### config.mk
export PLATFORM = ihp-sg13g2
export DESIGN_NAME = error_monitor
export DESIGN_NICKNAME = d
export VERILOG_FILES = /design/src/rtl/error_monitor.sv
export SDC_FILE = /design/constraint.sdc
export NUM_CORES = 1
export LEC_CHECK = 0
export ABC_AREA = 1
export BUFFER_PORTS_ARGS = -buffer_cell sg13g2_buf_2
export CELL_PAD_IN_SITES_DETAIL_PLACEMENT = 2
export CELL_PAD_IN_SITES_GLOBAL_PLACEMENT = 2
export CORE_UTILIZATION = 23
export DETAILED_ROUTE_END_ITERATION = 16
export GPL_TIMING_DRIVEN = 0
export PLACE_DENSITY_LB_ADDON = 0.1
export SLEW_MARGIN = 15
export SYNTH_ARGS = -nofsm -noshare
export SYNTH_HDL_FRONTEND = slang
export SYNTH_SLANG_ARGS = --single-unit
### constraint.sdc
create_clock -name clk -period 1.2 [get_ports clk]
set_clock_uncertainty 0.2 [all_clocks]
set_input_delay 0.3 -clock clk [delete_from_list [all_inputs] [get_ports clk]]
set_output_delay 0.3 -clock clk [all_outputs]
set_load 0.05 [all_outputs]
### src/rtl/error_monitor.sv
// -----------------------------------------------------------------------------
// error_monitor
//
// Lock-step comparator for two cores. Every cycle in RUN it compares the
// register writeback streams of core 0 and core 1. On a divergence it raises a
// one-cycle error pulse to the recovery controller and halts both cores. It
// then waits for the controller to report that replay is complete. If the
// controller does not answer within TIMEOUT cycles, the monitor locks into a
// sticky FATAL state that only reset can clear.
//
// Handshake with the recovery controller: error_o is a single-cycle pulse with
// no ready/ack. The controller answers with a done_i pulse. done_i is only
// observed in WAIT_DONE and is ignored in every other state.
//
// Parameters
//   ADDR_WIDTH  register address width                  (default 5)
//   DATA_WIDTH  writeback data width                    (default 32)
//   TIMEOUT     max cycles spent waiting for done_i     (default 64, >= 2)
//   CNT_WIDTH   saturating error counter width          (default 8)
//
// Ports
//   clk            in   rising-edge clock
//   rst            in   synchronous, active-high reset
//   core0_valid_i  in   core 0 writeback valid
//   core0_addr_i   in   core 0 writeback register address
//   core0_data_i   in   core 0 writeback data
//   core1_valid_i  in   core 1 writeback valid
//   core1_addr_i   in   core 1 writeback register address
//   core1_data_i   in   core 1 writeback data
//   done_i         in   replay-complete pulse from the recovery controller
//   error_o        out  one-cycle error pulse (registered)
//   halt_o         out  stall both cores while high (registered)
//   fatal_o        out  sticky unrecoverable-fault flag (registered)
//   err_count_o    out  number of detected errors, saturating (registered)
//   dbg_state_o    out  current FSM state encoding, for observation only
// -----------------------------------------------------------------------------
module error_monitor #(
  parameter int ADDR_WIDTH = 5,
  parameter int DATA_WIDTH = 32,
  parameter int TIMEOUT    = 64,
  parameter int CNT_WIDTH  = 8
) (
  input  logic                  clk,
  input  logic                  rst,
  input  logic                  core0_valid_i,
  input  logic [ADDR_WIDTH-1:0] core0_addr_i,
  input  logic [DATA_WIDTH-1:0] core0_data_i,
  input  logic                  core1_valid_i,
  input  logic [ADDR_WIDTH-1:0] core1_addr_i,
  input  logic [DATA_WIDTH-1:0] core1_data_i,
  input  logic                  done_i,
  output logic                  error_o,
  output logic                  halt_o,
  output logic                  fatal_o,
  output logic [CNT_WIDTH-1:0]  err_count_o,
  output logic [2:0]            dbg_state_o
);

  // Wide enough to hold TIMEOUT-1 with one bit of headroom.
  localparam int TMO_WIDTH = $clog2(TIMEOUT) + 1;
  localparam logic [TMO_WIDTH-1:0] TMO_LAST = TMO_WIDTH'(TIMEOUT - 1);

  typedef enum logic [2:0] {
    RUN       = 3'd0,
    SIGNAL    = 3'd1,
    WAIT_DONE = 3'd2,
    RESUME    = 3'd3,
    FATAL     = 3'd4
  } state_t;

  state_t                r_state;
  state_t                w_next;
  logic [TMO_WIDTH-1:0]  r_tmo;
  logic [CNT_WIDTH-1:0]  r_err_count;
  logic                  r_error;
  logic                  r_halt;
  logic                  r_fatal;

  logic                  w_mismatch;
  logic                  w_count_en;
  logic                  w_tmo_expired;

  // Divergence detection. Both sides idle is agreement. One side writing back
  // while the other does not is a divergence. Both writing back must agree on
  // both the address and the data.
  always_comb begin
    w_mismatch = 1'b0;
    if (core0_valid_i != core1_valid_i) begin
      w_mismatch = 1'b1;
    end else if (core0_valid_i && core1_valid_i) begin
      w_mismatch = (core0_addr_i != core1_addr_i) ||
                   (core0_data_i != core1_data_i);
    end
  end

  assign w_tmo_expired = (r_tmo == TMO_LAST);

  // Next-state logic. Core inputs are only consulted in RUN. done_i is only
  // consulted in WAIT_DONE, and it takes priority over the timeout.
  always_comb begin
    w_next     = r_state;
    w_count_en = 1'b0;
    case (r_state)
      RUN: begin
        if (w_mismatch) begin
          w_next     = SIGNAL;
          w_count_en = 1'b1;
        end
      end
      SIGNAL: begin
        w_next = WAIT_DONE;
      end
      WAIT_DONE: begin
        if (done_i) begin
          w_next = RESUME;
        end else if (w_tmo_expired) begin
          w_next = FATAL;
        end
      end
      RESUME: begin
        // The cores are refilling their pipelines, so this cycle's writeback
        // streams are not compared.
        w_next = RUN;
      end
      FATAL: begin
        w_next = FATAL;
      end
      default: begin
        w_next = RUN;
      end
    endcase
  end

  always_ff @(posedge clk) begin
    if (rst) begin
      r_state <= RUN;
    end else begin
      r_state <= w_next;
    end
  end

  // Timeout counter. It is cleared while the FSM is entering WAIT_DONE, so the
  // first WAIT_DONE cycle sees 0. It then advances once per WAIT_DONE cycle.
  always_ff @(posedge clk) begin
    if (rst) begin
      r_tmo <= '0;
    end else if (r_state == WAIT_DONE) begin
      r_tmo <= r_tmo + 1'b1;
    end else begin
      r_tmo <= '0;
    end
  end

  // Error counter: counts entries into SIGNAL and holds at all-ones.
  always_ff @(posedge clk) begin
    if (rst) begin
      r_err_count <= '0;
    end else if (w_count_en && (r_err_count != {CNT_WIDTH{1'b1}})) begin
      r_err_count <= r_err_count + 1'b1;
    end
  end

  // The outputs are registered from the next state. Each flop therefore
  // mirrors the state it belongs to, with no combinational path from the
  // inputs.
  always_ff @(posedge clk) begin
    if (rst) begin
      r_error <= 1'b0;
      r_halt  <= 1'b0;
      r_fatal <= 1'b0;
    end else begin
      r_error <= (w_next == SIGNAL);
      r_halt  <= (w_next == SIGNAL) || (w_next == WAIT_DONE) ||
                 (w_next == FATAL);
      r_fatal <= (w_next == FATAL);
    end
  end

  assign error_o     = r_error;
  assign halt_o      = r_halt;
  assign fatal_o     = r_fatal;
  assign err_count_o = r_err_count;
  assign dbg_state_o = r_state;

endmodule

* Yosys cells after proc, flatten, opt, wreduce, memory -nomap -nowiden
Index checks and enable logic that the tools add are counted.
** Storage, ports and cells
- Bits in registers :: 21
- Bits of input ports :: 79
** Cells by class
- $add $sub $neg :: 2
- Eq/ne operators :: 11
- Mux-type cells :: 8
- Bitwise logic cells :: 1
- Reduce and logical (&&, ||, !) cells :: 7
** Operators by type and width (count)
- $ne A32 B32 Y1 :: 1
- $pmux W3 S4 :: 1
- $mux W3 :: 3
- $add A8 B1 Y8 const B :: 1
- $ne A8 B8 Y1 const B :: 1
- $add A7 B1 Y7 const B :: 1
- $eq A7 B6 Y1 const B :: 1
- $eq A3 B1 Y1 const B :: 2
- $eq A3 B2 Y1 const B :: 2
- $eq A3 B3 Y1 const B :: 2
- $ne A5 B5 Y1 :: 1
- $mux W1 :: 4
- $logic_not A3 Y1 :: 1
- $logic_or A1 B1 Y1 :: 3
- $logic_and A1 B1 Y1 :: 2
- $reduce_or A2 Y1 :: 1
- $ne A1 B1 Y1 :: 1
- $not A1 Y1 :: 1

* Logic depth before layout (Yosys ltp)
Gate-level depths: netlist of run 1.
- Word-level depth :: 9
- Mapped depth :: 13
- Mapped depth without buffers :: 13

* Least setup slack after synthesis of run 1
No wires, ideal clock.
- Path type :: reg2reg
- Start :: register r_err_count[1], in the netlist err_count_o[1]
- End :: register r_err_count[3], in the netlist err_count_o[3]
- Setup time :: 120 ps
- Data arrival time :: 1115 ps
- Required time :: 880 ps
- Slack :: -234 ps
- Stages on the path, launching flop included :: 12
- Buffers on the path :: 0
- Period minus slack after synthesis :: 1434 ps
- Cell sequence :: dfrbpq_1 -> nand2_2 -> nor2_2 -> nand2_2 -> nor2b_2 -> nand2_2 -> nor2b_2 -> nand2_2 -> nand3_1 -> inv_2 -> nor2_1 -> nor2_1
** Between the ends
- Word-level cells in the longest chain between the ends :: 2
** RTL lines
- from (decl) :: RTL line 74 : logic [CNT_WIDTH-1:0] r_err_count;
- from (signal assigned) :: RTL line 159 : r_err_count <= r_err_count + 1'b1;
- branches (longest 2 deep; another with $add A8 B1 Y8)
Several ways; the timed one is not identified.
A chain may end at the register's enable or synchronous reset.

* Worst setup path after layout of run 1
Same ends and word-level chain as after synthesis.

==> impl_metrics.env, run 1 <==
export IMPL_reg2reg_depth=11
export IMPL_layout_filler_cells=868
export IMPL_grt_max_degree=9
export IMPL_arrival_ns=1.22
export IMPL_worstMarginPinSlew_ns=0.2152
export IMPL_die_w_um=146.0
export IMPL_period_needed_ns=1.354
export IMPL_grt_total_usage=0.05637
export IMPL_r2r_start="err_count_o[1]$_SDFFE_PP0P_"
export IMPL_place_congestion=0.5591
export IMPL_drv_cap=0
export IMPL_ctsHtreeMaxLevel=2
export IMPL_crit_top_cell="nand2_2"
export IMPL_grt_pass1_vias=2065
export IMPL_vias_per_cell=4.611
export IMPL_fanout_violations=0
export IMPL_antenna_found_initial=0
export IMPL_core_rowCount=28
export IMPL_clk_path_buf_depth=2
export IMPL_synthCells=238
export IMPL_regArea_um2=990.7
export IMPL_nWellTaps=0
export IMPL_wirelength_um=9239
export IMPL_drive_gt1_frac=0.4874
export IMPL_crit_end="err_count_o[3]$_SDFFE_PP0P_"
export IMPL_drc=0
export IMPL_p_total_w=0.001880
export IMPL_rrSetupSlack_ns=-0.15
export IMPL_ys_seq_elements=20
export IMPL_layout_setup_ws_ns=-0.1538
export IMPL_route_layer_metal2_wl_um=5737
export IMPL_slew_headroom=0.9142
export IMPL_required_ns=1.07
export IMPL_peakVddDrop_uv=7638
export IMPL_io_buffers=92
export IMPL_cts_made_buffers=5
export IMPL_dr_pass1_iters=6
export IMPL_drt_iter0_markers=76
export IMPL_ant_nets=0
export IMPL_grt_ovfl_total=0
export IMPL_syn_cell_area_um2=2834
export IMPL_stdcell_area_um2=4674
export IMPL_coreArea_um2=11680
export IMPL_hold_buffers=0
export IMPL_cp_depth=11
export IMPL_mostFrequentLayoutCell="buf_2"
export IMPL_antenna_cells=0
export IMPL_dr_wl_metal4_um=49
export IMPL_path_max_fanout=4
export IMPL_initial_utilization=0.2425
export IMPL_fin_hold_ws_ns=0.07629
export IMPL_yosys_area_top_type="dfrbpq_1"
export IMPL_critical_path_max_stage_delay_ns=0.20
export IMPL_cts_clk_slew_worst_paths_ns=0.05
export IMPL_status="complete, but fails checks"
export IMPL_dpl_worst_slack_ns=-0.5264
export IMPL_synthTopCellsByArea="dfrbpq_1, nand2_1, inv_1, nor2_1, xor2_1"
export IMPL_crit_path_start_kind="flip-flop"
export IMPL_clk_latency_ns=0.19
export IMPL_multi_input_area_um2=1807
export IMPL_ios=93
export IMPL_grt_pass1_wl_um=13560
export IMPL_cts_num_sinks=20
export IMPL_violations="setup timing"
export IMPL_endpoint_kind="flip-flop"
export IMPL_num_nets_final=476
export IMPL_die_area_um2=21320
export IMPL_avgSynthCellArea_um2=11.91
export IMPL_cp_slowest_cell="dfrbpq_2"
export IMPL_yosysSeqAreaShare=0.3457
export IMPL_vias=1835
export IMPL_leakagePower_nw=449.0
export IMPL_wl_metal3_um=3451
export IMPL_whs_path_depth=2
export IMPL_rsz0062_at_grt="yes"
export IMPL_min_period_over_period=1.128
export IMPL_cp_num_buf_inv=1
export IMPL_crit_family="simple AND/OR/NAND/NOR gates"
export IMPL_hpwlAfterDp_um=7254
export IMPL_final_max_slew_viol_count=0
export IMPL_power_density_nw_per_um2=402.2
export IMPL_hold_viol_final=0
export IMPL_cts_tree="built"
export IMPL_final_cell_mix="buf_2, buf_1, nand2_2, inv_1, nand2_1"
export IMPL_fmax_mhz=738.7
export IMPL_postPlaceCellArea_um2=3841
export IMPL_setup_worst_path_class="flip-flop to flip-flop"
export IMPL_cts_root_buf="buf_4"
export IMPL_ys_types=23
export IMPL_yosys_area_top_type_share=0.3457
export IMPL_wire_per_inst_um=23.21
export IMPL_setup_viol=13
export IMPL_yosysWarnings=1
export IMPL_fp_dieH_um=146.0
export IMPL_critical_path_startpoint="err_count_o[1]$_SDFFE_PP0P_"
export IMPL_hold_path_class="input port to flip-flop"
export IMPL_worstReg2RegEnd="err_count_o[3]$_SDFFE_PP0P_"
export IMPL_cp_cell_sequence="nand2_2 > nor2_2 > nand2_2 > nor2b_2 > nand2_2 > nor2b_2 > nand2_2 > buf_2 > nand4_1 > nand2_1 > nor2_1"
export IMPL_area_growth_pct=64.92
[state kept, by name (all words and copies together) (netlist names)]
name,cells
err_count_o,8
halt_o,1
error_o,1
r_tmo,7
dbg_state_o,3
[area by class of cell]
type                       count  share of cell area
tie                           20             0.03106
multi-input combinational    171              0.3866
inverter                      45             0.06250
sequential                    20              0.2120
buffer                         1            0.001553
timing repair buffer         133              0.2861
clock buffer                   8             0.02019
[where the power goes]
group	switching [W]	internal, W	total [W]
Sequential	0.0000220	0.000965	0.000987
Combinational	0.000299	0.000253	0.000552
Clock	0.000159	0.000181	0.000340
Total	0.000480	0.00140	0.00188
[worst reg2reg max path, delay by kind of cell, from the launching register on]
kind | cells | stage delay (ns)
flops | 1 | 0.20
buf+inv | 1 | 0.10
simple gates | 10 | 0.75
[what timing repair did]
action                                  CTS  global route
pin swaps                                22            29
resized for setup                        41            52
endpoints found under the setup margin   18            20
setup buffers                            34            15
[metal layers]
metal   global-route usage  part of all wire  vias up
Metal3             0.08074              0.37        8
Metal5                   0                 0        -
Metal4                   0            0.0053        0
Metal1                   -                 -     1043
Metal2              0.1539              0.62      784
[synth_stat cells (all sizes together)]
master and instances:
nand2 59, nand4 7, buf 1, nor2 34, nor3 11, tiehi 1, xnor2 10, a22oi 6
a21oi 13, dfrbpq 20, and2 1, nand2b 7, inv 45, nor2b 5, nand3 4, nand3b 1
xor2 11, o21ai 2
[how the worst min path moves through the flow]
stage | from | end | slack (ns)
after detailed placement | r_tmo[0]$_SDFF_PP0_ | r_tmo[0]$_SDFF_PP0_ | 0.08
after CTS | rst | dbg_state_o[0]$_SDFF_PP0_ | 0.07
final | rst | dbg_state_o[0]$_SDFF_PP0_ | 0.08
after global placement | r_tmo[0]$_SDFF_PP0_ | r_tmo[0]$_SDFF_PP0_ | 0.08
after floorplan | r_tmo[0]$_SDFF_PP0_ | r_tmo[0]$_SDFF_PP0_ | 0.06
after global routing | rst | dbg_state_o[0]$_SDFF_PP0_ | 0.07
[metrics by stage]
stage,TNS [ns],util,std cells
detailed placement,-5.998,0.3287,351
CTS,-1.001,0.3693,388
floorplan,-0.9306,-,257
global placement,-4.861,0.3275,349
finish,-1.109,0.4000,398
global route,-2.374,0.4000,398
[cell families (layout without fill, tap and decap cells)]
group / count (synthesis) / in the layout / synth area share
AND/OR/NAND/NOR: 129 / 129 / 0.3835
buffers and inverters: 46 / 187 / 0.08964
AO/OA/AOI/OAI: 21 / 21 / 0.07099
XOR/XNOR: 21 / 21 / 0.1076
flip-flops: 20 / 20 / 0.3457
other: 1 / 20 / 0.002561
Power figures use the tool's default switching activity.
==> run 2: changes to the inputs <==
--- a/config.mk
+++ b/config.mk
@@ -12,7 +12,7 @@
 export CORE_UTILIZATION = 23
 export DETAILED_ROUTE_END_ITERATION = 16
 export GPL_TIMING_DRIVEN = 0
-export PLACE_DENSITY_LB_ADDON = 0.1
+export PLACE_DENSITY_LB_ADDON = 0.15
 export SLEW_MARGIN = 15
 export SYNTH_ARGS = -nofsm -noshare
 export SYNTH_HDL_FRONTEND = slang
==> impl_metrics.env, run 2 (same netlist as run 1, synthesis figures left out) <==
export IMPL_wl_metal3_um=3632
export IMPL_grt_total_usage=0.05763
export IMPL_layout_setup_ws_ns=-0.2602
export IMPL_grt_pass1_vias=2121
export IMPL_coreArea_um2=11680
export IMPL_drive_gt1_frac=0.4951
export IMPL_use_metal3=0.08369
export IMPL_setup_worst_path_class="input port to flip-flop"
export IMPL_critical_path_max_stage_delay_ns=0.12
export IMPL_cts_clk_slew_worst_paths_ns=0.04
export IMPL_worstHoldStart="rst"
export IMPL_rrSetupSlack_ns=-0.18
export IMPL_core_rowCount=28
export IMPL_ctsHtreeMaxLevel=2
export IMPL_grt_util_metal2=0.1558
export IMPL_io_buffers=92
export IMPL_die_w_um=146.0
export IMPL_arrival_ns=1.33
export IMPL_pwr_share_clk=0.181
export IMPL_layout_filler_cells=861
export IMPL_clk_path_buf_depth=2
export IMPL_final_max_slew_viol_count=0
export IMPL_cts_num_sinks=20
export IMPL_seqPwrFrac=0.523
export IMPL_final_cell_mix="buf_2, buf_1, nand2_2, inv_1, nand2_1"
export IMPL_fin_cells=406
export IMPL_ant_nets=0
export IMPL_power_density_nw_per_um2=400.8
export IMPL_required_ns=1.07
export IMPL_dr_wl_metal4_um=54
export IMPL_drc=0
export IMPL_hold_path_class="input port to flip-flop"
export IMPL_num_nets_final=484
export IMPL_mostFrequentLayoutCell="buf_2"
export IMPL_status="complete, but fails checks"
export IMPL_fmax_mhz=684.8
export IMPL_p_total_w=0.001890
export IMPL_vias=1879
export IMPL_die_area_um2=21320
export IMPL_dr_pass1_iters=4
export IMPL_fp_dieH_um=146.0
export IMPL_cp_slowest_cell="nand3_1"
export IMPL_grt_max_degree=9
export IMPL_fanout_violations=0
export IMPL_dpl_worst_slack_ns=-0.5286
export IMPL_period_needed_ns=1.460
export IMPL_largest_reg_flops=8
export IMPL_pwr_share_comb=0.297
export IMPL_worstMarginPinSlew_ns=0.2730
export IMPL_wirelength_um=9217
export IMPL_ios=93
export IMPL_violations="setup timing"
export IMPL_path_max_fanout=7
export IMPL_hold_viol_final=0
export IMPL_hpwlAfterDp_um=7023
export IMPL_stdcell_area_um2=4716
export IMPL_area_growth_pct=66.39
export IMPL_wire_per_inst_um=22.70
export IMPL_rsz0062_at_grt="yes"
export IMPL_critical_path_startpoint="core1_data_i[2]"
export IMPL_place_congestion=0.5383
export IMPL_grt_ovfl_total=0
export IMPL_r2r_start="err_count_o[0]$_SDFFE_PP0P_"
export IMPL_setup_viol=13
export IMPL_initial_utilization=0.2425
export IMPL_vias_per_cell=4.628
export IMPL_grtUsagemetal4=0
export IMPL_drv_cap=0
export IMPL_cp_cell_sequence="buf_2 > inv_1 > nand2_1 > nand2_1 > nor2_2 > nand2_2 > nor2_2 > nand2_2 > nor2_2 > nand2_2 > buf_8 > nand3_1 > nand2_1 > a21oi_2"
export IMPL_nWellTaps=0
export IMPL_drt_iter0_markers=75
export IMPL_grt_pass1_wl_um=13750
export IMPL_postPlaceCellArea_um2=3841
export IMPL_leakagePower_nw=447.6
export IMPL_antenna_cells=0
export IMPL_endpoint_kind="flip-flop"
export IMPL_route_layer_metal2_wl_um=5530
export IMPL_antenna_found_initial=0
export IMPL_busiest_layer="Metal2"
export IMPL_swShare=0.2571
export IMPL_crit_path_start_kind="input port"
export IMPL_clk_latency_ns=0.19
export IMPL_power_switching_w=0.0004858
export IMPL_p_int_w=0.001404
export IMPL_cts_made_buffers=5
export IMPL_cts_root_buf="buf_4"
export IMPL_hold_buffers=0
export IMPL_cts_tree="built"
export IMPL_min_period_over_period=1.217
export IMPL_slew_headroom=0.8911
export IMPL_place_inst=351
export IMPL_peakVddDrop_uv=6537
==> run 2: final cells by class <==
cell class / count / area (µm²) / area share
Multi-Input combinational cell: 171 / 1833 / 0.3886
Timing Repair Buffer: 141 / 1364 / 0.2893
Sequential cell: 20 / 994.3 / 0.2109
Inverter: 45 / 277.6 / 0.05887
Tie cell: 20 / 145.2 / 0.03078
Clock buffer: 8 / 94.35 / 0.02001
Buffer: 1 / 7.258 / 0.001539
==> run 2: per-stage QoR <==
step | util | TNS [ns] | hold slack [ns]
final | 0.4036 | -1.952 | 0.1026
after global routing | 0.4036 | -2.946 | 0.09873
after floorplan | - | -0.9306 | 0.05900
after global placement | 0.3275 | -4.652 | 0.07776
after CTS | 0.3762 | -1.234 | 0.08303
after detailed placement | 0.3287 | -5.920 | 0.08363
==> run 2: power by group through the flow <==
stage,registers (W),clock network [W],logic (W)
after floorplan,0.00106,0,0.000181
after global placement,0.000995,0,0.000420
after detailed placement,0.000996,0,0.000432
after CTS,0.000985,0.000353,0.000475
after global routing,0.000991,0.000390,0.000614
final,0.000988,0.000342,0.000561
==> run 2: path summary, 6_finish.rpt <==
kind              cells past startpoint                          end
hold / removal                        2    dbg_state_o[0]$_SDFF_PP0_
hold reg to reg                       2  err_count_o[6]$_SDFFE_PP0P_
setup / recovery                     14  err_count_o[5]$_SDFFE_PP0P_
setup reg to reg                     10  err_count_o[5]$_SDFFE_PP0P_
==> run 2: worst max-delay path: cells and delay by family <==
kind / cells / cell delay, ns
buf+inv: 3 / 0.18
compound gates: 1 / 0.10
simple gates: 10 / 0.75
==> run 2: routing by layer <==
metal	vias up	share of wire
Metal1	1063	-
Metal2	804	0.60
Metal3	12	0.39
Metal4	0	0.0059
Metal5	-	0
==> run 2: what timing repair did <==
item                                    4_1_cts  5_1_grt
endpoints found under the setup margin       17       20
setup buffers                                43       17
pin swaps                                    15       30
resized for setup                            32       60
cloned                                        0        0
==> run 3: changes to the inputs <==
--- a/config.mk
+++ b/config.mk
@@ -5,11 +5,10 @@
 export SDC_FILE = /design/constraint.sdc
 export NUM_CORES = 1
 export LEC_CHECK = 0
-export ABC_AREA = 1
 export BUFFER_PORTS_ARGS = -buffer_cell sg13g2_buf_2
 export CELL_PAD_IN_SITES_DETAIL_PLACEMENT = 2
 export CELL_PAD_IN_SITES_GLOBAL_PLACEMENT = 2
-export CORE_UTILIZATION = 23
+export CORE_UTILIZATION = 24
 export DETAILED_ROUTE_END_ITERATION = 16
 export GPL_TIMING_DRIVEN = 0
 export PLACE_DENSITY_LB_ADDON = 0.15
==> impl_metrics.env, run 3 <==
export IMPL_vias=1461
export IMPL_synth_most_common_cell="xnor2_1"
export IMPL_hpwlAfterDp_um=6436
export IMPL_peakVddDrop_uv=4675
export IMPL_dr_wl_metal4_um=65
export IMPL_yosys_area_top_type="dfrbpq_1"
export IMPL_rsz0062_at_grt="yes"
export IMPL_layout_setup_ws_ns=-0.2341
export IMPL_grt_pass1_wl_um=11570
export IMPL_drive_gt1_frac=0.4020
export IMPL_period_needed_ns=1.434
export IMPL_antenna_found_initial=0
export IMPL_ctsHtreeMaxLevel=2
export IMPL_core_rowCount=26
export IMPL_drc=0
export IMPL_postPlaceCellArea_um2=3565
export IMPL_r2r_start="err_count_o[2]$_SDFFE_PP0P_"
export IMPL_arrival_ns=1.31
export IMPL_ant_nets=0
export IMPL_cts_clk_slew_worst_paths_ns=0.05
export IMPL_worstMarginPinSlew_ns=0.1985
export IMPL_io_buffers=91
export IMPL_wl_metal3_um=3908
export IMPL_critical_path_startpoint="core1_data_i[29]"
export IMPL_hold_buffers=0
export IMPL_clk_latency_ns=0.19
export IMPL_synth_main_ff_cell="dfrbpq_1"
export IMPL_yosysWarnings=1
export IMPL_synthCells=162
export IMPL_worstReg2RegEnd="err_count_o[3]$_SDFFE_PP0P_"
export IMPL_cts_tree="built"
export IMPL_hold_viol_final=0
export IMPL_grt_pass1_vias=1717
export IMPL_cp_depth=9
export IMPL_fp_dieH_um=138.3
export IMPL_required_ns=1.07
export IMPL_dr_pass1_iters=4
export IMPL_nWellTaps=0
export IMPL_grt_max_degree=9
export IMPL_power_density_nw_per_um2=404.6
export IMPL_die_area_um2=19120
export IMPL_violations="setup timing"
export IMPL_fin_cells=306
export IMPL_ios=93
export IMPL_wire_per_inst_um=25.97
export IMPL_fanout_violations=0
export IMPL_cp_cell_sequence="buf_2 > xnor2_1 > nand4_1 > nor4_2 > and4_1 > buf_8 > buf_1 > nor2_2 > mux2_1"
export IMPL_drv_cap=0
export IMPL_final_max_slew_viol_count=0
export IMPL_dpl_worst_slack_ns=-0.6608
export IMPL_slew_headroom=0.9208
export IMPL_cts_made_buffers=5
export IMPL_setup_viol=11
export IMPL_initial_utilization=0.2536
export IMPL_reg2reg_depth=6
export IMPL_endpoint_kind="flip-flop"
export IMPL_cp_num_buf_inv=3
export IMPL_die_w_um=138.3
export IMPL_p_total_w=0.001662
export IMPL_avgSynthCellArea_um2=15.80
export IMPL_ys_types=26
export IMPL_grt_total_usage=0.05507
export IMPL_syn_cell_area_um2=2560
export IMPL_status="complete, but fails checks"
export IMPL_ys_seq_elements=20
export IMPL_mostFrequentLayoutCell="buf_2"
export IMPL_rrSetupSlack_ns=-0.18
export IMPL_path_max_fanout=3
export IMPL_yosys_area_top_type_share=0.3827
export IMPL_synthTopCellsByCount="xnor2_1, dfrbpq_1, nor2_1, nand4_1, inv_1"
export IMPL_area_growth_pct=60.45
export IMPL_route_layer_metal2_wl_um=3974
export IMPL_yosysSeqAreaShare=0.3827
export IMPL_vias_per_cell=4.775
export IMPL_antenna_cells=0
export IMPL_num_nets_final=384
export IMPL_crit_end="err_count_o[4]$_SDFFE_PP0P_"
export IMPL_place_inst=275
export IMPL_critical_path_max_stage_delay_ns=0.20
export IMPL_place_congestion=0.6090
export IMPL_leakagePower_nw=387.0
export IMPL_wirelength_um=7947
export IMPL_grt_ovfl_total=0
export IMPL_final_cell_mix="buf_2, xnor2_1, buf_1, tiehi, nor2_1"
export IMPL_stdcell_area_um2=4108
export IMPL_coreArea_um2=10100
export IMPL_cts_root_buf="buf_4"
export IMPL_largest_reg_flops=8
export IMPL_crit_family="simple AND/OR/NAND/NOR gates"
export IMPL_min_period_over_period=1.195
export IMPL_setup_worst_path_class="input port to flip-flop"
export IMPL_drt_iter0_markers=40
export IMPL_hold_path_class="flip-flop to flip-flop"
export IMPL_crit_path_start_kind="input port"
export IMPL_synthTopCellsByArea="dfrbpq_1, xnor2_1, nor2_1, nand4_1, mux2_1"
export IMPL_cp_slowest_cell="and4_1"
export IMPL_fmax_mhz=697.3
export IMPL_clk_path_buf_depth=2
export IMPL_cts_num_sinks=20
==> run 3: stage by stage <==
| step | setup TNS [ns] | hold slack (ns) | util |
|---|---|---|---|
| 2_1_floorplan | -2.116 | 0.08080 | - |
| 3_3_place_gp | -4.994 | 0.1059 | 0.3510 |
| 3_5_place_dp | -7.540 | 0.1127 | 0.3532 |
| 4_1_cts | -2.455 | 0.1121 | 0.3855 |
| 5_1_grt | -3.556 | 0.1111 | 0.4069 |
| 6_report | -2.339 | 0.09731 | 0.4069 |
==> run 3: worst min-delay path by stage <==
stage | end | startpoint | cells after the start | slack, ns
CTS | dbg_state_o[0]$_SDFF_PP0_ | done_i | 3 | 0.11
floorplan | r_tmo[0]$_SDFF_PP0_ | r_tmo[0]$_SDFF_PP0_ | 1 | 0.08
finish | dbg_state_o[1]$_SDFF_PP0_ | dbg_state_o[2]$_SDFF_PP0_ | 1 | 0.1
global route | dbg_state_o[0]$_SDFF_PP0_ | done_i | 3 | 0.11
global placement | r_tmo[0]$_SDFF_PP0_ | r_tmo[0]$_SDFF_PP0_ | 1 | 0.11
detailed placement | r_tmo[0]$_SDFF_PP0_ | r_tmo[0]$_SDFF_PP0_ | 1 | 0.11
==> run 3: routing by layer <==
metal | global-route usage | share of wire
Metal5 | 0 | 0
Metal4 | 0 | 0.0082
Metal3 | 0.09909 | 0.49
Metal2 | 0.1237 | 0.50
==> run 3: cells by family (layout without fill, tap and decap cells) <==
group                     after synthesis  after routing  synth area share
AOI/OAI and AO/OA                      11             11           0.04111
xor gates and xnor gates               41             41            0.2325
buffers and inverters                  13            138           0.04678
DFF                                    20             20            0.3827
muxes                                   6              6           0.04252
other                                   1             20          0.002835
and+or+nand+nor                        70             70            0.2516
==> run 3: layout make-up <==
type,count,area (µm²)
plain buffers,5,78.02
clock buffers,8,94.35
fillers,725,5988
inverters,8,43.55
multi-input cells,128,1530
flip-flops and latches,20,996.1
tie cells,20,145.2
repair buffers,117,1221
==> run 3: timing repair <==
action                                  in CTS  in global routing
gates resized for setup                     19                 13
pin swaps                                   19                 14
setup buffers                                8                 16
endpoints found under the setup margin      13                 16
==> run 3: power by group <==
part,switching (W),internal (W)
Combinational,0.000170,0.000188
Sequential,0.0000191,0.000942
Clock,0.000162,0.000181
